## config.mk

```make
export PLATFORM = ihp-sg13g2
export DESIGN_NAME = mem_access_unit
export DESIGN_NICKNAME = d
export VERILOG_FILES = /design/src/rtl/mem_access_unit.sv
export SDC_FILE = /design/constraint.sdc
export NUM_CORES = 1
export LEC_CHECK = 0
export BUFFER_PORTS_ARGS = -buffer_cell sg13g2_buf_2
export CELL_PAD_IN_SITES_DETAIL_PLACEMENT = 0
export CELL_PAD_IN_SITES_GLOBAL_PLACEMENT = 2
export CORE_MARGIN = 20
export CORE_UTILIZATION = 34
export DETAILED_ROUTE_END_ITERATION = 7
export GPL_TIMING_DRIVEN = 1
export PLACE_DENSITY = 0.85
export SLEW_MARGIN = 20
export SYNTH_ARGS = -nofsm -noshare
export SYNTH_HDL_FRONTEND = slang
export SYNTH_SLANG_ARGS = --single-unit
```

## constraint.sdc

```tcl
create_clock -name clk -period 3.3 [get_ports clk]
set_clock_uncertainty 0.15 [all_clocks]
set_input_delay 0.33 -clock clk [delete_from_list [all_inputs] [get_ports clk]]
set_output_delay 0.33 -clock clk [all_outputs]
set_load 0.02 [all_outputs]
```

## src/rtl/mem_access_unit.sv

```systemverilog
`default_nettype none
// ============================================================================
// Module   : mem_access_unit
// Brief    : Load/store stage in front of shared-RAM port 2. It checks requests,
//            sequences the port and returns sign-extended, tagged responses.
//            Width encoding on req_mode/memMode: 0=word, 1=half, 2=byte
//            (3 is treated as byte).
// Revision : 1.0 - initial release
// ============================================================================
module mem_access_unit #(
    parameter int unsigned MEM_BYTES = 131072,
    parameter int unsigned TIMEOUT   = 8
) (
    input  logic        clk,
    input  logic        reset,
    input  logic        req_valid,
    output logic        req_ready,
    input  logic        req_we,
    input  logic [31:0] req_addr,
    input  logic [31:0] req_wdata,
    input  logic [1:0]  req_mode,
    input  logic        req_signed,
    input  logic [4:0]  req_rd,
    output logic        port2en,
    output logic        port2WEn,
    output logic [31:0] port2adr,
    output logic [31:0] port2i,
    output logic [1:0]  memMode,
    input  logic [31:0] port2o,
    input  logic        port2avail,
    output logic        rsp_valid,
    input  logic        rsp_ready,
    output logic [31:0] rsp_data,
    output logic [4:0]  rsp_rd,
    output logic [1:0]  rsp_fault
);

    localparam logic [1:0] c_mode_word    = 2'd0;
    localparam logic [1:0] c_mode_half    = 2'd1;
    localparam logic [1:0] c_fault_ok     = 2'd0;
    localparam logic [1:0] c_fault_align  = 2'd1;
    localparam logic [1:0] c_fault_range  = 2'd2;
    localparam logic [1:0] c_fault_tmo    = 2'd3;
    localparam int         c_cnt_w        = (TIMEOUT > 2) ? $clog2(TIMEOUT) : 1;
    localparam logic [c_cnt_w-1:0] c_cnt_last = c_cnt_w'(TIMEOUT - 1);

    typedef enum logic [2:0] {
        S_IDLE     = 3'd0,
        S_ISSUE    = 3'd1,
        S_WAIT_LD  = 3'd2,
        S_WAIT_WR1 = 3'd3,
        S_WAIT_WR2 = 3'd4,
        S_RESP     = 3'd5
    } state_t;

    state_t               state_q,     state_d;
    logic [31:0]          addr_q,      addr_d;
    logic [31:0]          wdata_q,     wdata_d;
    logic [1:0]           mode_q,      mode_d;
    logic                 signed_q,    signed_d;
    logic                 we_q,        we_d;
    logic [c_cnt_w-1:0]   cnt_q,       cnt_d;
    logic                 req_ready_q, req_ready_d;
    logic                 port2en_q,   port2en_d;
    logic                 port2wen_q,  port2wen_d;
    logic                 rsp_valid_q, rsp_valid_d;
    logic [31:0]          rsp_data_q,  rsp_data_d;
    logic [4:0]           rsp_rd_q,    rsp_rd_d;
    logic [1:0]           rsp_fault_q, rsp_fault_d;

    logic [32:0]          w_size;
    logic                 w_misaligned;
    logic                 w_out_of_range;
    logic [31:0]          w_load_data;

    // Checks run on the incoming request so the verdict is known at accept.
    always_comb begin
        case (req_mode)
            c_mode_word: w_size = 33'd4;
            c_mode_half: w_size = 33'd2;
            default:     w_size = 33'd1;
        endcase
    end

    assign w_misaligned   = ((req_mode == c_mode_word) && (req_addr[1:0] != 2'b00))
                         || ((req_mode == c_mode_half) && req_addr[0]);
    assign w_out_of_range = {1'b0, req_addr} > (33'(MEM_BYTES) - w_size);

    // RAM data arrives right-aligned and zero-extended; only sign fill is added.
    always_comb begin
        case (mode_q)
            c_mode_word: w_load_data = port2o;
            c_mode_half: w_load_data = {{16{signed_q & port2o[15]}}, port2o[15:0]};
            default:     w_load_data = {{24{signed_q & port2o[7]}}, port2o[7:0]};
        endcase
    end

    always_comb begin
        state_d     = state_q;
        addr_d      = addr_q;
        wdata_d     = wdata_q;
        mode_d      = mode_q;
        signed_d    = signed_q;
        we_d        = we_q;
        cnt_d       = cnt_q;
        req_ready_d = req_ready_q;
        port2en_d   = 1'b0;
        port2wen_d  = 1'b0;
        rsp_valid_d = rsp_valid_q;
        rsp_data_d  = rsp_data_q;
        rsp_rd_d    = rsp_rd_q;
        rsp_fault_d = rsp_fault_q;

        case (state_q)
            S_IDLE: begin
                if (req_valid) begin
                    addr_d      = req_addr;
                    wdata_d     = req_wdata;
                    mode_d      = req_mode;
                    signed_d    = req_signed;
                    we_d        = req_we;
                    rsp_rd_d    = req_rd;
                    rsp_data_d  = 32'd0;
                    req_ready_d = 1'b0;
                    if (w_misaligned) begin
                        state_d     = S_RESP;
                        rsp_valid_d = 1'b1;
                        rsp_fault_d = c_fault_align;
                    end else if (w_out_of_range) begin
                        state_d     = S_RESP;
                        rsp_valid_d = 1'b1;
                        rsp_fault_d = c_fault_range;
                    end else begin
                        state_d     = S_ISSUE;
                        port2en_d   = 1'b1;
                        port2wen_d  = req_we;
                    end
                end
            end
            S_ISSUE: begin
                cnt_d   = '0;
                state_d = we_q ? S_WAIT_WR1 : S_WAIT_LD;
            end
            S_WAIT_LD: begin
                if (port2avail) begin
                    state_d     = S_RESP;
                    rsp_valid_d = 1'b1;
                    rsp_data_d  = w_load_data;
                    rsp_fault_d = c_fault_ok;
                end else if (cnt_q == c_cnt_last) begin
                    state_d     = S_RESP;
                    rsp_valid_d = 1'b1;
                    rsp_data_d  = 32'd0;
                    rsp_fault_d = c_fault_tmo;
                end else begin
                    cnt_d = cnt_q + 1'b1;
                end
            end
            S_WAIT_WR1: begin
                state_d = S_WAIT_WR2;
            end
            S_WAIT_WR2: begin
                state_d     = S_RESP;
                rsp_valid_d = 1'b1;
                rsp_data_d  = 32'd0;
                rsp_fault_d = c_fault_ok;
            end
            S_RESP: begin
                if (rsp_ready) begin
                    state_d     = S_IDLE;
                    rsp_valid_d = 1'b0;
                    rsp_data_d  = 32'd0;
                    rsp_rd_d    = 5'd0;
                    rsp_fault_d = c_fault_ok;
                    req_ready_d = 1'b1;
                end
            end
            default: begin
                state_d     = S_IDLE;
                rsp_valid_d = 1'b0;
                req_ready_d = 1'b1;
            end
        endcase
    end

    always_ff @(posedge clk) begin
        if (!reset) begin
            state_q     <= S_IDLE;
            addr_q      <= 32'd0;
            wdata_q     <= 32'd0;
            mode_q      <= 2'd0;
            signed_q    <= 1'b0;
            we_q        <= 1'b0;
            cnt_q       <= '0;
            req_ready_q <= 1'b1;
            port2en_q   <= 1'b0;
            port2wen_q  <= 1'b0;
            rsp_valid_q <= 1'b0;
            rsp_data_q  <= 32'd0;
            rsp_rd_q    <= 5'd0;
            rsp_fault_q <= 2'd0;
        end else begin
            state_q     <= state_d;
            addr_q      <= addr_d;
            wdata_q     <= wdata_d;
            mode_q      <= mode_d;
            signed_q    <= signed_d;
            we_q        <= we_d;
            cnt_q       <= cnt_d;
            req_ready_q <= req_ready_d;
            port2en_q   <= port2en_d;
            port2wen_q  <= port2wen_d;
            rsp_valid_q <= rsp_valid_d;
            rsp_data_q  <= rsp_data_d;
            rsp_rd_q    <= rsp_rd_d;
            rsp_fault_q <= rsp_fault_d;
        end
    end

    assign req_ready = req_ready_q;
    assign port2en   = port2en_q;
    assign port2WEn  = port2wen_q;
    assign port2adr  = addr_q;
    assign port2i    = wdata_q;
    assign memMode   = mode_q;
    assign rsp_valid = rsp_valid_q;
    assign rsp_data  = rsp_data_q;
    assign rsp_rd    = rsp_rd_q;
    assign rsp_fault = rsp_fault_q;

endmodule
`default_nettype wire

```

### Word level (Yosys, flattened, before mapping)

Index checks and enable logic that the tools add are counted.

* register bits after elaboration: 117
* input port bits: 110
* output and inout port bits: 109
* logic and storage cells: 99

* add/sub/neg operators: 2
* order comparisons: 1
* equality and inequality tests: 14
* mux-type cells: 39
* bitwise gates (word level): 7
* reductions and logical operators: 22

Operators by type and width (number)
* $mux W32: 4
* $pmux W32 S4: 1
* $pmux W32 S2: 1
* $gt A32 B33 Y1: 1
* $sub A18 B33 Y33 const A: 1
* $mux W3: 8
* $pmux W3 S6: 1
* $mux W2: 6
* $pmux W3 S2: 2
* $reduce_and A3 Y1: 4
* $mux W1: 10
* $mux W5: 2
* $pmux W5 S2: 1
* $reduce_and A5 Y1: 2
* $eq A3 B3 Y1 const B: 3
* $ne A2 B2 Y1 const B: 4
* $pmux W2 S4: 1
* $reduce_or A4 Y1: 2
* $eq A3 B2 Y1 const B: 2
* $ne A3 B3 Y1 const B: 2
* $reduce_bool A2 Y1: 3
* $not A1 Y1: 5
* $pmux W1 S5: 1
* $reduce_or A5 Y1: 1
* other kinds (13): 17

### Depth between registers and ports, before layout

Gate-level depths: netlist (run 1).

* depth in word-level cells: 8
* depth in mapped cells: 10
* depth with buffers taken out: 5

### Worst setup path before layout (run 1)

OpenSTA, ideal clock, no wires.

* path type: input-to-reg
* start: in req_valid
* end: reg rsp_data_q[22] (netlist: rsp_data[22])
* arrival time: 1.265 ns
* data required time: 3.031 ns
* setup slack: 1.766 ns
* cell stages on the path: 9
* buffers on the path: 4
* cell sequence: buf_1 or3_1 a21oi_2 or4_1 buf_8 and2_2 buf_8 buf_16 a21o_1

* longest elaborated chain between the ends: 2

RTL lines
* start, declared: RTL line 16 `input logic req_valid,`
* $ne A2 B2 Y1 (no line)
* $reduce_and A4 Y1 (no line)
* end signal, assigned: RTL line 214 `rsp_data_q <= rsp_data_d;`
* end, declared: RTL line 67 `logic [31:0] rsp_data_q, rsp_data_d;`

Every way passes these cells.
A chain may end at the register's enable or synchronous reset.

### Worst setup path in the final report (run 1)

* start: reg state_q[2]
* end: reg wdata_q[31] (netlist: port2i[31])

* longest elaborated chain between the ends: 2

RTL lines
* start, declared: RTL line 56 `state_t state_q, state_d;`
* start signal, assigned: RTL line 203 `state_q <= state_d;`
* $logic_not A3 Y1: RTL line 114 `case (state_q)`
* $reduce_and A2 Y1 (no line)
* end signal, assigned: RTL line 205 `wdata_q <= wdata_d;`
* end, declared: RTL line 58 `logic [31:0] wdata_q, wdata_d;`

Every way passes these cells.

==> flow_summary.json, run 1 <==
{
  "endpoint_kind": "register",
  "synth_area_leaders": "dfrbpq_1, a21oi_1, nand2_1",
  "rsz0062_at_grt": "false",
  "yosysWarnings": 1,
  "first_iter_violations": 163,
  "portBuffers": 218,
  "die_w_um": 210,
  "cts_root_buf": "buf_8",
  "coreArea_mm2": 0.0283,
  "grt.overflow.total": 0,
  "rrSetupSlack_ps": 1440,
  "worstMarginPinSlew_ps": 390,
  "vias": 5346,
  "grtUsageTotal_pct": 7.97,
  "finalSetupViolCount": 0,
  "cts_buffer_depth": 3,
  "worstPathCellList": "nor3_1 -> buf_1 -> buf_1 -> buf_1 -> buf_1 -> nand3_1 -> a21oi_1",
  "synthCells": 572,
  "cp_common_cell": "buf_1",
  "fin_nets": 1145,
  "cts_resized": 0,
  "ys.flop_type": "dfrbpq_1",
  "pwr_density_cell_mw_per_mm2": 357,
  "clk_pin_slew_worst_paths_ps": 20,
  "cts_tree": "done",
  "tns_ps": 0,
  "cellLeakagePower_uw": 0.916,
  "hold_violations": 0,
  "max_cap_viol_count": 0,
  "drt-total-wl_um": 26400,
  "crit_required_ps": 3380,
  "die_area_mm2": 0.0442,
  "core.rowCount": 44,
  "worst_setup_path_start_kind": "register",
  "max_stage_delay_ps": 350,
  "hpwl_um": 20900,
  "clkSinkCount": 117,
  "n_tap_cell": 0,
  "ir_drop_uv": 4340,
  "clock_latency_ps": 370,
  "drc": 0,
  "drv_slew": 0,
  "drive_gt1_share_pct": 26.1,
  "htree_levels": 5,
  "crit_fanout": 8,
  "fin_ws_ps": 1440,
  "violations": "fanout limit",
  "die_h_um": 210,
  "hp-class": "in2reg",
  "antenna_found_initial": 0,
  "grt_pass1_wl_um": 40400,
  "synth_area_mm2": 0.00986,
  "synth.distinct_cells": 33,
  "post_drt_wl_per_cell_um": 25.3,
  "io_pins": 219,
  "syn_avg_cell_area_um2": 17.2,
  "outcome": "complete, but fails checks",
  "vias_per_cell": 5.12,
  "fin_crit_sh_pct": 56.3,
  "fin_crit_ps": 1860,
  "layout-area-overhead-vs-synth_pct": 55.2,
  "grt_pass1_vias": 5823,
  "yosysTopAreaCellShare_pct": 58.1,
  "insertedDiodeCount": 0,
  "gp_congestion": 0.592,
  "grt_max_degree": 17,
  "initial_utilization_pct": 34.9,
  "ant_nets": 0,
  "relSlewSlack_pct": 84.4,
  "preCtsSetupSlack_ps": 1340,
  "synth-seq-cells": 117,
  "fmax_mhz": 539,
  "slowest_stage": "nor3_1",
  "drv_fanout": 1,
  "arrival_ps": 1940,
  "yosysTopAreaCell": "dfrbpq_1",
  "path_class": "reg2reg",
  "ys_seq_area_share_pct": 58.1,
  "numCtsBuffers": 49,
  "firstDrtPassIters": 4
}
-- report_power, final --
part | switching, uW | internal [uW]
Sequential | 94.6 | 2240
Combinational | 695 | 434
Clock | 561 | 1440
-- worst max-delay path, delay by kind of cell, from the launching register on --
kind / cells / cell delay (ps)
and+or+nand+nor: 2 / 460
AOI/OAI and AO/OA: 1 / 90
buffers and inverters: 4 / 810
DFF: 1 / 220
-- cell families (layout without fill, tap and decap cells) --
family / count (synthesis) / in the layout / share of synthesized area, %
AOI/OAI and AO/OA: 148 / 148 / 14.7
DFF: 117 / 117 / 58.1
and+or+nand+nor: 238 / 238 / 20.7
other: 1 / 117 / 0.0736
muxes: 3 / 3 / 0.552
buffers and inverters: 65 / 421 / 5.89
-- repair_timing --
item | CTS | global route
hold endpoints to repair | 68 | 1
setup endpoints to repair | 0 | 0
setup buffers | 0 | 0
hold buffers | 68 | 1
-- path summary, 6_finish.rpt --
check,from,to,depth (start not counted)
setup / recovery,state_q[2],port2i[31],7
hold / removal,req_addr[24],port2adr[24],3
setup reg to reg,state_q[2],port2i[31],7
hold reg to reg,port2i[3],port2i[3],2
-- per-layer routing --
| layer | global-route usage (%) | up-vias | routed length [um] |
|---|---|---|---|
| Metal5 | 0 | - | 0 |
| Metal4 | 0.399 | 0 | 493 |
| Metal3 | 13.1 | 49 | 12400 |
| Metal1 | - | 2896 | - |
| Metal2 | 19.1 | 2401 | 13500 |
-- cells in the mapped netlist (2+ instances only) --
| master | instances |
|---|---|
| buf_4 | 2 |
| nand2_1 | 94 |
| o21ai_1 | 16 |
| mux2_1 | 3 |
| buf_2 | 5 |
| nand2b_1 | 5 |
| buf_8 | 2 |
| buf_1 | 41 |
| and3_1 | 2 |
| nand4_1 | 5 |
| nor3_1 | 6 |
| nor2b_1 | 3 |
| and2_1 | 11 |
| a22oi_1 | 17 |
| nand3_1 | 68 |
| or3_1 | 2 |
| nor2_1 | 25 |
| nand3b_1 | 2 |
| inv_1 | 13 |
| a21o_1 | 19 |
| dfrbpq_1 | 117 |
| a21oi_1 | 95 |
| or4_1 | 3 |
| nor4_1 | 6 |
| buf_16 | 2 |
-- stage by stage --
stage	area [um^2]	hold slack (ps)	cells	util [%]	power, uW
5_1_grt	15300	3.48	1044	54.1	5720
4_1_cts	15300	0.803	1043	54.1	5510
3_5_place_dp	12600	140	915	44.6	3430
3_3_place_gp	12600	136	915	44.6	3410
2_1_floorplan	10700	127	688	-	3090
6_report	15300	11.3	1044	54.1	5470
-- cells in the final DEF (no fill, tap or decap), drive strengths merged, types with 12 or more instances in the layout --
master / instances
dlygate4sd3: 69
a21o: 19
tiehi: 117
and2: 12
nand3: 68
nand2: 95
dfrbpq: 117
inv: 24
a22oi: 17
o21ai: 16
a21oi: 96
buf: 328
nor2: 25
-- registers in the layout (all words and copies together), names as in the netlist, 2 cells and up --
signal and cells:
rsp_fault 2, port2i 32, port2adr 32, rsp_rd 5, rsp_data 32, memMode 2
cnt_q 3, state_q 3
-- area by class of cell --
cell class	instances	area, um^2
tie cells	117	849
clock buffers	49	1500
fillers	1615	13000
repair buffers	348	3550
inverters	13	70.8
multi-input cells	389	3540
flip-flops and latches	117	5730
clock inverters	11	59.9
Note: power is estimated with default switching activity, not from simulation.
==> run 2: changes to the inputs <==
--- a/config.mk
+++ b/config.mk
@@ -5,14 +5,15 @@
 export SDC_FILE = /design/constraint.sdc
 export NUM_CORES = 1
 export LEC_CHECK = 0
+export ABC_AREA = 1
 export BUFFER_PORTS_ARGS = -buffer_cell sg13g2_buf_2
 export CELL_PAD_IN_SITES_DETAIL_PLACEMENT = 0
 export CELL_PAD_IN_SITES_GLOBAL_PLACEMENT = 2
 export CORE_MARGIN = 20
-export CORE_UTILIZATION = 34
+export CORE_UTILIZATION = 29
 export DETAILED_ROUTE_END_ITERATION = 7
 export GPL_TIMING_DRIVEN = 1
-export PLACE_DENSITY = 0.85
+export PLACE_DENSITY = 0.78
 export SLEW_MARGIN = 20
 export SYNTH_ARGS = -nofsm -noshare
 export SYNTH_HDL_FRONTEND = slang
==> constraint.sdc (replaced) <==
create_clock -name clk -period 1.5 [get_ports clk]
set_clock_uncertainty 0.15 [all_clocks]
set_input_delay 0.15 -clock clk [delete_from_list [all_inputs] [get_ports clk]]
set_output_delay 0.15 -clock clk [all_outputs]
set_load 0.02 [all_outputs]
==> flow_summary.json, run 2 <==
{
  "relSlewSlack_pct": 91.3,
  "grt_max_degree": 17,
  "synth_area_leaders": "dfrbpq_1, a21oi_1, o21ai_1",
  "rr_endpoint": "port2adr[8]",
  "hold_violations": 0,
  "drv_slew": 0,
  "path_class": "reg2reg",
  "clk_pin_slew_worst_paths_ps": 20,
  "firstDrtPassIters": 4,
  "portBuffers": 218,
  "ant_nets": 0,
  "fin_crit_sh_pct": 92.3,
  "post_drt_wl_per_cell_um": 23.5,
  "rrSetupSlack_ps": 110,
  "finalSetupViolCount": 0,
  "synthCells": 628,
  "initial_utilization_pct": 30.0,
  "ys_seq_area_share_pct": 56.6,
  "preCtsSetupSlack_ps": 45.1,
  "grtUsageTotal_pct": 7.10,
  "final_cell_mix": "buf_2, inv_1, tiehi",
  "outcome": "complete, but fails checks",
  "yosysMostFrequentCell": "dfrbpq_1",
  "clock_latency_ps": 360,
  "drc": 0,
  "die_area_mm2": 0.0515,
  "clkSinkCount": 117,
  "hold_path_end": "port2en",
  "drive_gt1_share_pct": 29.1,
  "drt-total-wl_um": 27300,
  "rr_worst_depth": 7,
  "layout_commonest_cell": "buf_2",
  "grt.overflow.total": 0,
  "syn_avg_cell_area_um2": 16.1,
  "htree_levels": 5,
  "synth_area_mm2": 0.0101,
  "cts_tree": "done",
  "grt_pass1_wl_um": 41400,
  "insertedDiodeCount": 0,
  "violations": "fanout limit",
  "die_h_um": 227,
  "first_iter_violations": 126,
  "antenna_found_initial": 0,
  "fin_cells": 1160,
  "crit_fanout": 7,
  "hpwl_um": 20900,
  "ir_drop_uv": 7760,
  "hp-class": "in2reg",
  "hold_start": "req_valid",
  "worstMarginPinSlew_ps": 218,
  "synth-seq-cells": 117,
  "synth.distinct_cells": 26,
  "rsz0062_at_grt": "false",
  "yosys-top-cells-count": "dfrbpq_1, inv_1, a21oi_1, o21ai_1, nand2_1",
  "grt_pass1_vias": 6206,
  "fin_ws_ps": 115,
  "tns_ps": 0,
  "worstReg2RegStart": "state_q[2]",
  "cts_root_buf": "buf_8",
  "yosysWarnings": 1,
  "fmax_mhz": 722,
  "numCtsBuffers": 49,
  "vias_per_cell": 4.76,
  "fin_crit_ps": 1390,
  "vias": 5517,
  "drv_fanout": 1,
  "coreArea_mm2": 0.0338,
  "max_cap_viol_count": 0,
  "core.rowCount": 48,
  "io_pins": 219,
  "n_tap_cell": 0,
  "cts_buffer_depth": 3,
  "yosysTopAreaCellShare_pct": 56.6,
  "cellLeakagePower_uw": 1.20,
  "gp_congestion": 0.586,
  "fin_nets": 1261,
  "hold_depth": 5,
  "ys.flop_type": "dfrbpq_1",
  "crit_required_ps": 1590,
  "die_w_um": 227,
  "arrival_ps": 1470,
  "endpoint_kind": "register",
  "pwr_density_cell_mw_per_mm2": 777,
  "yosysTopAreaCell": "dfrbpq_1",
  "worst_setup_path_start_kind": "register",
  "layout-area-overhead-vs-synth_pct": 62.7,
  "dp.cells": 989
}
==> run 2: changes by cell type in the layout (fill, tap and decap cells not counted), moves of 8 or more <==
cell           previous run  this run
a21oi_2                   1        15
and2_1                   11         1
dlygate4sd3_1            69       109
inv_1                    24       118
nand2_2                   1        23
nand2_1                  94        74
a22oi_1                  17         0
buf_1                    61        51
buf_8                    33        42
nand3_1                  68        12
o21ai_1                  16        95
nor2_1                   25        17
a21o_1                   19         0
==> run 2: worst max-delay path: stages (launching register included) <==
cell	delay, ps
dfrbpq_2	230
nor3_2	110
nand2_1	70
buf_4	100
buf_1	100
o21ai_1	80
dlygate4sd3_1	380
a21oi_1	30
==> run 2: routing by layer <==
metal | wire, um | share of wire (%) | GRT usage (%)
Metal2 | 13400 | 49 | 15.7
Metal5 | 0 | 0 | 0
Metal3 | 13700 | 50 | 12.9
Metal4 | 114 | 0.42 | 0.0598
==> run 2: where the power goes <==
group          total, uW  internal, uW  switching (uW)
clock network       4440          3180            1270
registers           5400          5150             249
logic               2950          1240            1720
==> run 2: cell families after synthesis <==
logic type	share of synthesized area (%)
buf+inv	11.1
compound gates	19.8
flops	56.6
other cells	0.0717
simple gates	12.4
==> run 2: how the worst max path moves through the flow <==
stage | start | end | slack [ps] | cells after the start
finish | state_q[2] | port2adr[8] | 110 | 7
global route | state_q[0] | port2adr[8] | 7 | 7
CTS | state_q[2] | rsp_data[13] | 30 | 7
detailed placement | state_q[2] | rsp_data[13] | 50 | 7
global placement | state_q[2] | rsp_rd[2] | 210 | 9
floorplan | memMode[1] | rsp_data[25] | 290 | 9
==> run 2: repair_timing <==
| action | 4_1_cts | 5_1_grt |
|---|---|---|
| hold buffers | 109 | 0 |
| endpoints found under the hold margin | 110 | 0 |
| setup buffers | 0 | 2 |
| setup endpoints to repair | 0 | 9 |
| resized for setup | 0 | 2 |
==> run 2: final cells by class <==
type                    instances  area [um^2]
clock buffers                  49         1500
clock inverters                11         59.9
fillers                      2033        17300
inverters                     110          619
multi-input cells             359         3260
flip-flops and latches        117         5740
tie cells                     117          849
repair buffers                397         4450
==> run 2: stage by stage <==
step,hold WS (ps),area (um^2),utilization (%),power [uW]
floorplan,91.3,11000,-,7160
global placement,126,13100,38.8,8230
detailed placement,129,13100,38.8,8240
CTS,58.4,16500,48.7,12900
global route,71.3,16500,48.7,13400
finish,67.5,16500,48.7,12800
==> run 3: changes to the inputs <==
--- a/config.mk
+++ b/config.mk
@@ -5,7 +5,6 @@
 export SDC_FILE = /design/constraint.sdc
 export NUM_CORES = 1
 export LEC_CHECK = 0
-export ABC_AREA = 1
 export BUFFER_PORTS_ARGS = -buffer_cell sg13g2_buf_2
 export CELL_PAD_IN_SITES_DETAIL_PLACEMENT = 0
 export CELL_PAD_IN_SITES_GLOBAL_PLACEMENT = 2
@@ -13,7 +12,7 @@
 export CORE_UTILIZATION = 29
 export DETAILED_ROUTE_END_ITERATION = 7
 export GPL_TIMING_DRIVEN = 1
-export PLACE_DENSITY = 0.78
+export PLACE_DENSITY = 0.77
 export SLEW_MARGIN = 20
 export SYNTH_ARGS = -nofsm -noshare
 export SYNTH_HDL_FRONTEND = slang
==> flow_summary.json, run 3 (same netlist as run 1, synthesis figures left out) <==
{
  "clkSinkCount": 117,
  "layout_commonest_cell": "buf_2",
  "coreArea_mm2": 0.0334,
  "grt.overflow.total": 0,
  "grt_use_metal3_pct": 12.6,
  "grt_pass1_wl_um": 43100,
  "grtUsageTotal_pct": 7.53,
  "hp-class": "in2reg",
  "gp_congestion": 0.602,
  "hold_violations": 0,
  "ir_drop_uv": 20600,
  "rsz0062_at_grt": "false",
  "cts_tree": "done",
  "max_cap_viol_count": 0,
  "worstMarginPinSlew_ps": 305,
  "relSlewSlack_pct": 87.8,
  "pwr_density_cell_mw_per_mm2": 762,
  "fin_crit_ps": 1400,
  "die_area_mm2": 0.0503,
  "ant_nets": 0,
  "drv_slew": 0,
  "grt_pass1_vias": 6207,
  "path_class": "in2reg",
  "io_pins": 219,
  "crit_fanout": 3,
  "n_tap_cell": 0,
  "worst_setup_path_start_kind": "input port",
  "drive_gt1_share_pct": 25.9,
  "wl_metal3_um": 13300,
  "arrival_ps": 1500,
  "drt-total-wl_um": 28200,
  "clock_latency_ps": 360,
  "numCtsBuffers": 49,
  "grt_max_degree": 17,
  "first_iter_violations": 208,
  "post_drt_wl_per_cell_um": 25.5,
  "final_cell_mix": "buf_2, dfrbpq_1, tiehi",
  "tns_ps": 0,
  "die_h_um": 224,
  "initial_utilization_pct": 29.6,
  "crit_required_ps": 1600,
  "endpoint_kind": "register",
  "cellLeakagePower_uw": 1.19,
  "fmax_mhz": 715,
  "hold_depth": 5,
  "firstDrtPassIters": 4,
  "portBuffers": 218,
  "rr_endpoint": "port2adr[14]",
  "drv_fanout": 1,
  "metal2_length_um": 14500,
  "layout-area-overhead-vs-synth_pct": 63.9,
  "die_w_um": 224,
  "fin_nets": 1207,
  "cts_buffer_depth": 3,
  "antenna_found_initial": 0,
  "insertedDiodeCount": 0,
  "hold_start": "rsp_ready",
  "vias": 5607,
  "core.rowCount": 48,
  "worstReg2RegStart": "state_q[1]",
  "fin_crit_sh_pct": 93.3,
  "clk_pin_slew_worst_paths_ps": 20,
  "finalSetupViolCount": 0,
  "vias_per_cell": 5.07,
  "metal4_usage_pct": 0.252,
  "hold_path_end": "req_ready",
  "use_metal2_pct": 17.8,
  "htree_levels": 5,
  "violations": "fanout limit",
  "cts_root_buf": "buf_8",
  "grt_busiest_layer": "Metal2",
  "route.metal4.wl_um": 328,
  "rr_worst_depth": 6,
  "drc": 0,
  "rrSetupSlack_ps": 110,
  "hpwl_um": 21600,
  "utilization_pct": 48.4,
  "outcome": "complete, but fails checks"
}
[run 3: changes by cell type in the layout (fill, tap and decap cells not counted), moves of 19 or more]
| cell | previous run | this run |
|---|---|---|
| nand3_1 | 12 | 68 |
| inv_1 | 118 | 24 |
| o21ai_1 | 95 | 16 |
| nand2_1 | 74 | 94 |
| buf_1 | 51 | 71 |
| a21o_1 | 0 | 19 |
| nand2_2 | 23 | 1 |
[run 3: how the worst max path moves through the flow]
stage,depth (start not counted),start,end
final,7,req_addr[26],rsp_fault[1]
after global routing,7,state_q[2],rsp_data[1]
after CTS,7,req_addr[26],rsp_fault[1]
after detailed placement,6,req_addr[26],rsp_fault[1]
after global placement,6,req_addr[26],rsp_fault[0]
after floorplan,10,state_q[1],rsp_data[22]
[run 3: repair_timing]
item,CTS,global route
resized for setup,0,1
setup buffers,0,0
setup endpoints to repair,0,4
endpoints found under the hold margin,109,0
hold buffers,108,0
[run 3: layout make-up]
cell class                      count  area [um^2]
Clock inverter                     11         59.9
Multi-Input combinational cell    389         3550
Sequential cell                   117         5730
Clock buffer                       49         1500
Fill cell                        1989        17200
Timing Repair Buffer              410         4390
Tie cell                          117          849
Inverter                           13         70.8
[run 3: per-stage QoR]
stage	std cells	hold WS (ps)	instance area [um^2]	worst slack, ps	power, uW
final	1106	87.1	16200	101	12300
after global placement	938	135	12800	15.6	7750
after detailed placement	938	139	12800	19.1	7750
after floorplan	688	86.5	10700	63.5	6800
after global routing	1106	76.7	16200	2.63	12900
after CTS	1106	61.4	16100	0.637	12400
[run 3: worst max-delay path, cell delays in order]
cell and delay (ps):
dlygate4sd3_1 380, buf_2 100, or4_1 260, nor4_2 140, and4_1 230, nor2_1 90, mux2_1 140
[run 3: power by group]
part / total (uW) / switching (uW) / internal (uW)
registers: 5100 / 181 / 4920
clock network: 4430 / 1250 / 3180
logic: 2770 / 1640 / 1130
total: 12300 / 3070 / 9230
[run 3: routing by layer]
| metal | vias up | share of wire, % |
|---|---|---|
| Metal1 | 3016 | - |
| Metal2 | 2552 | 52 |
| Metal3 | 39 | 47 |
| Metal4 | 0 | 1.2 |
| Metal5 | - | 0 |
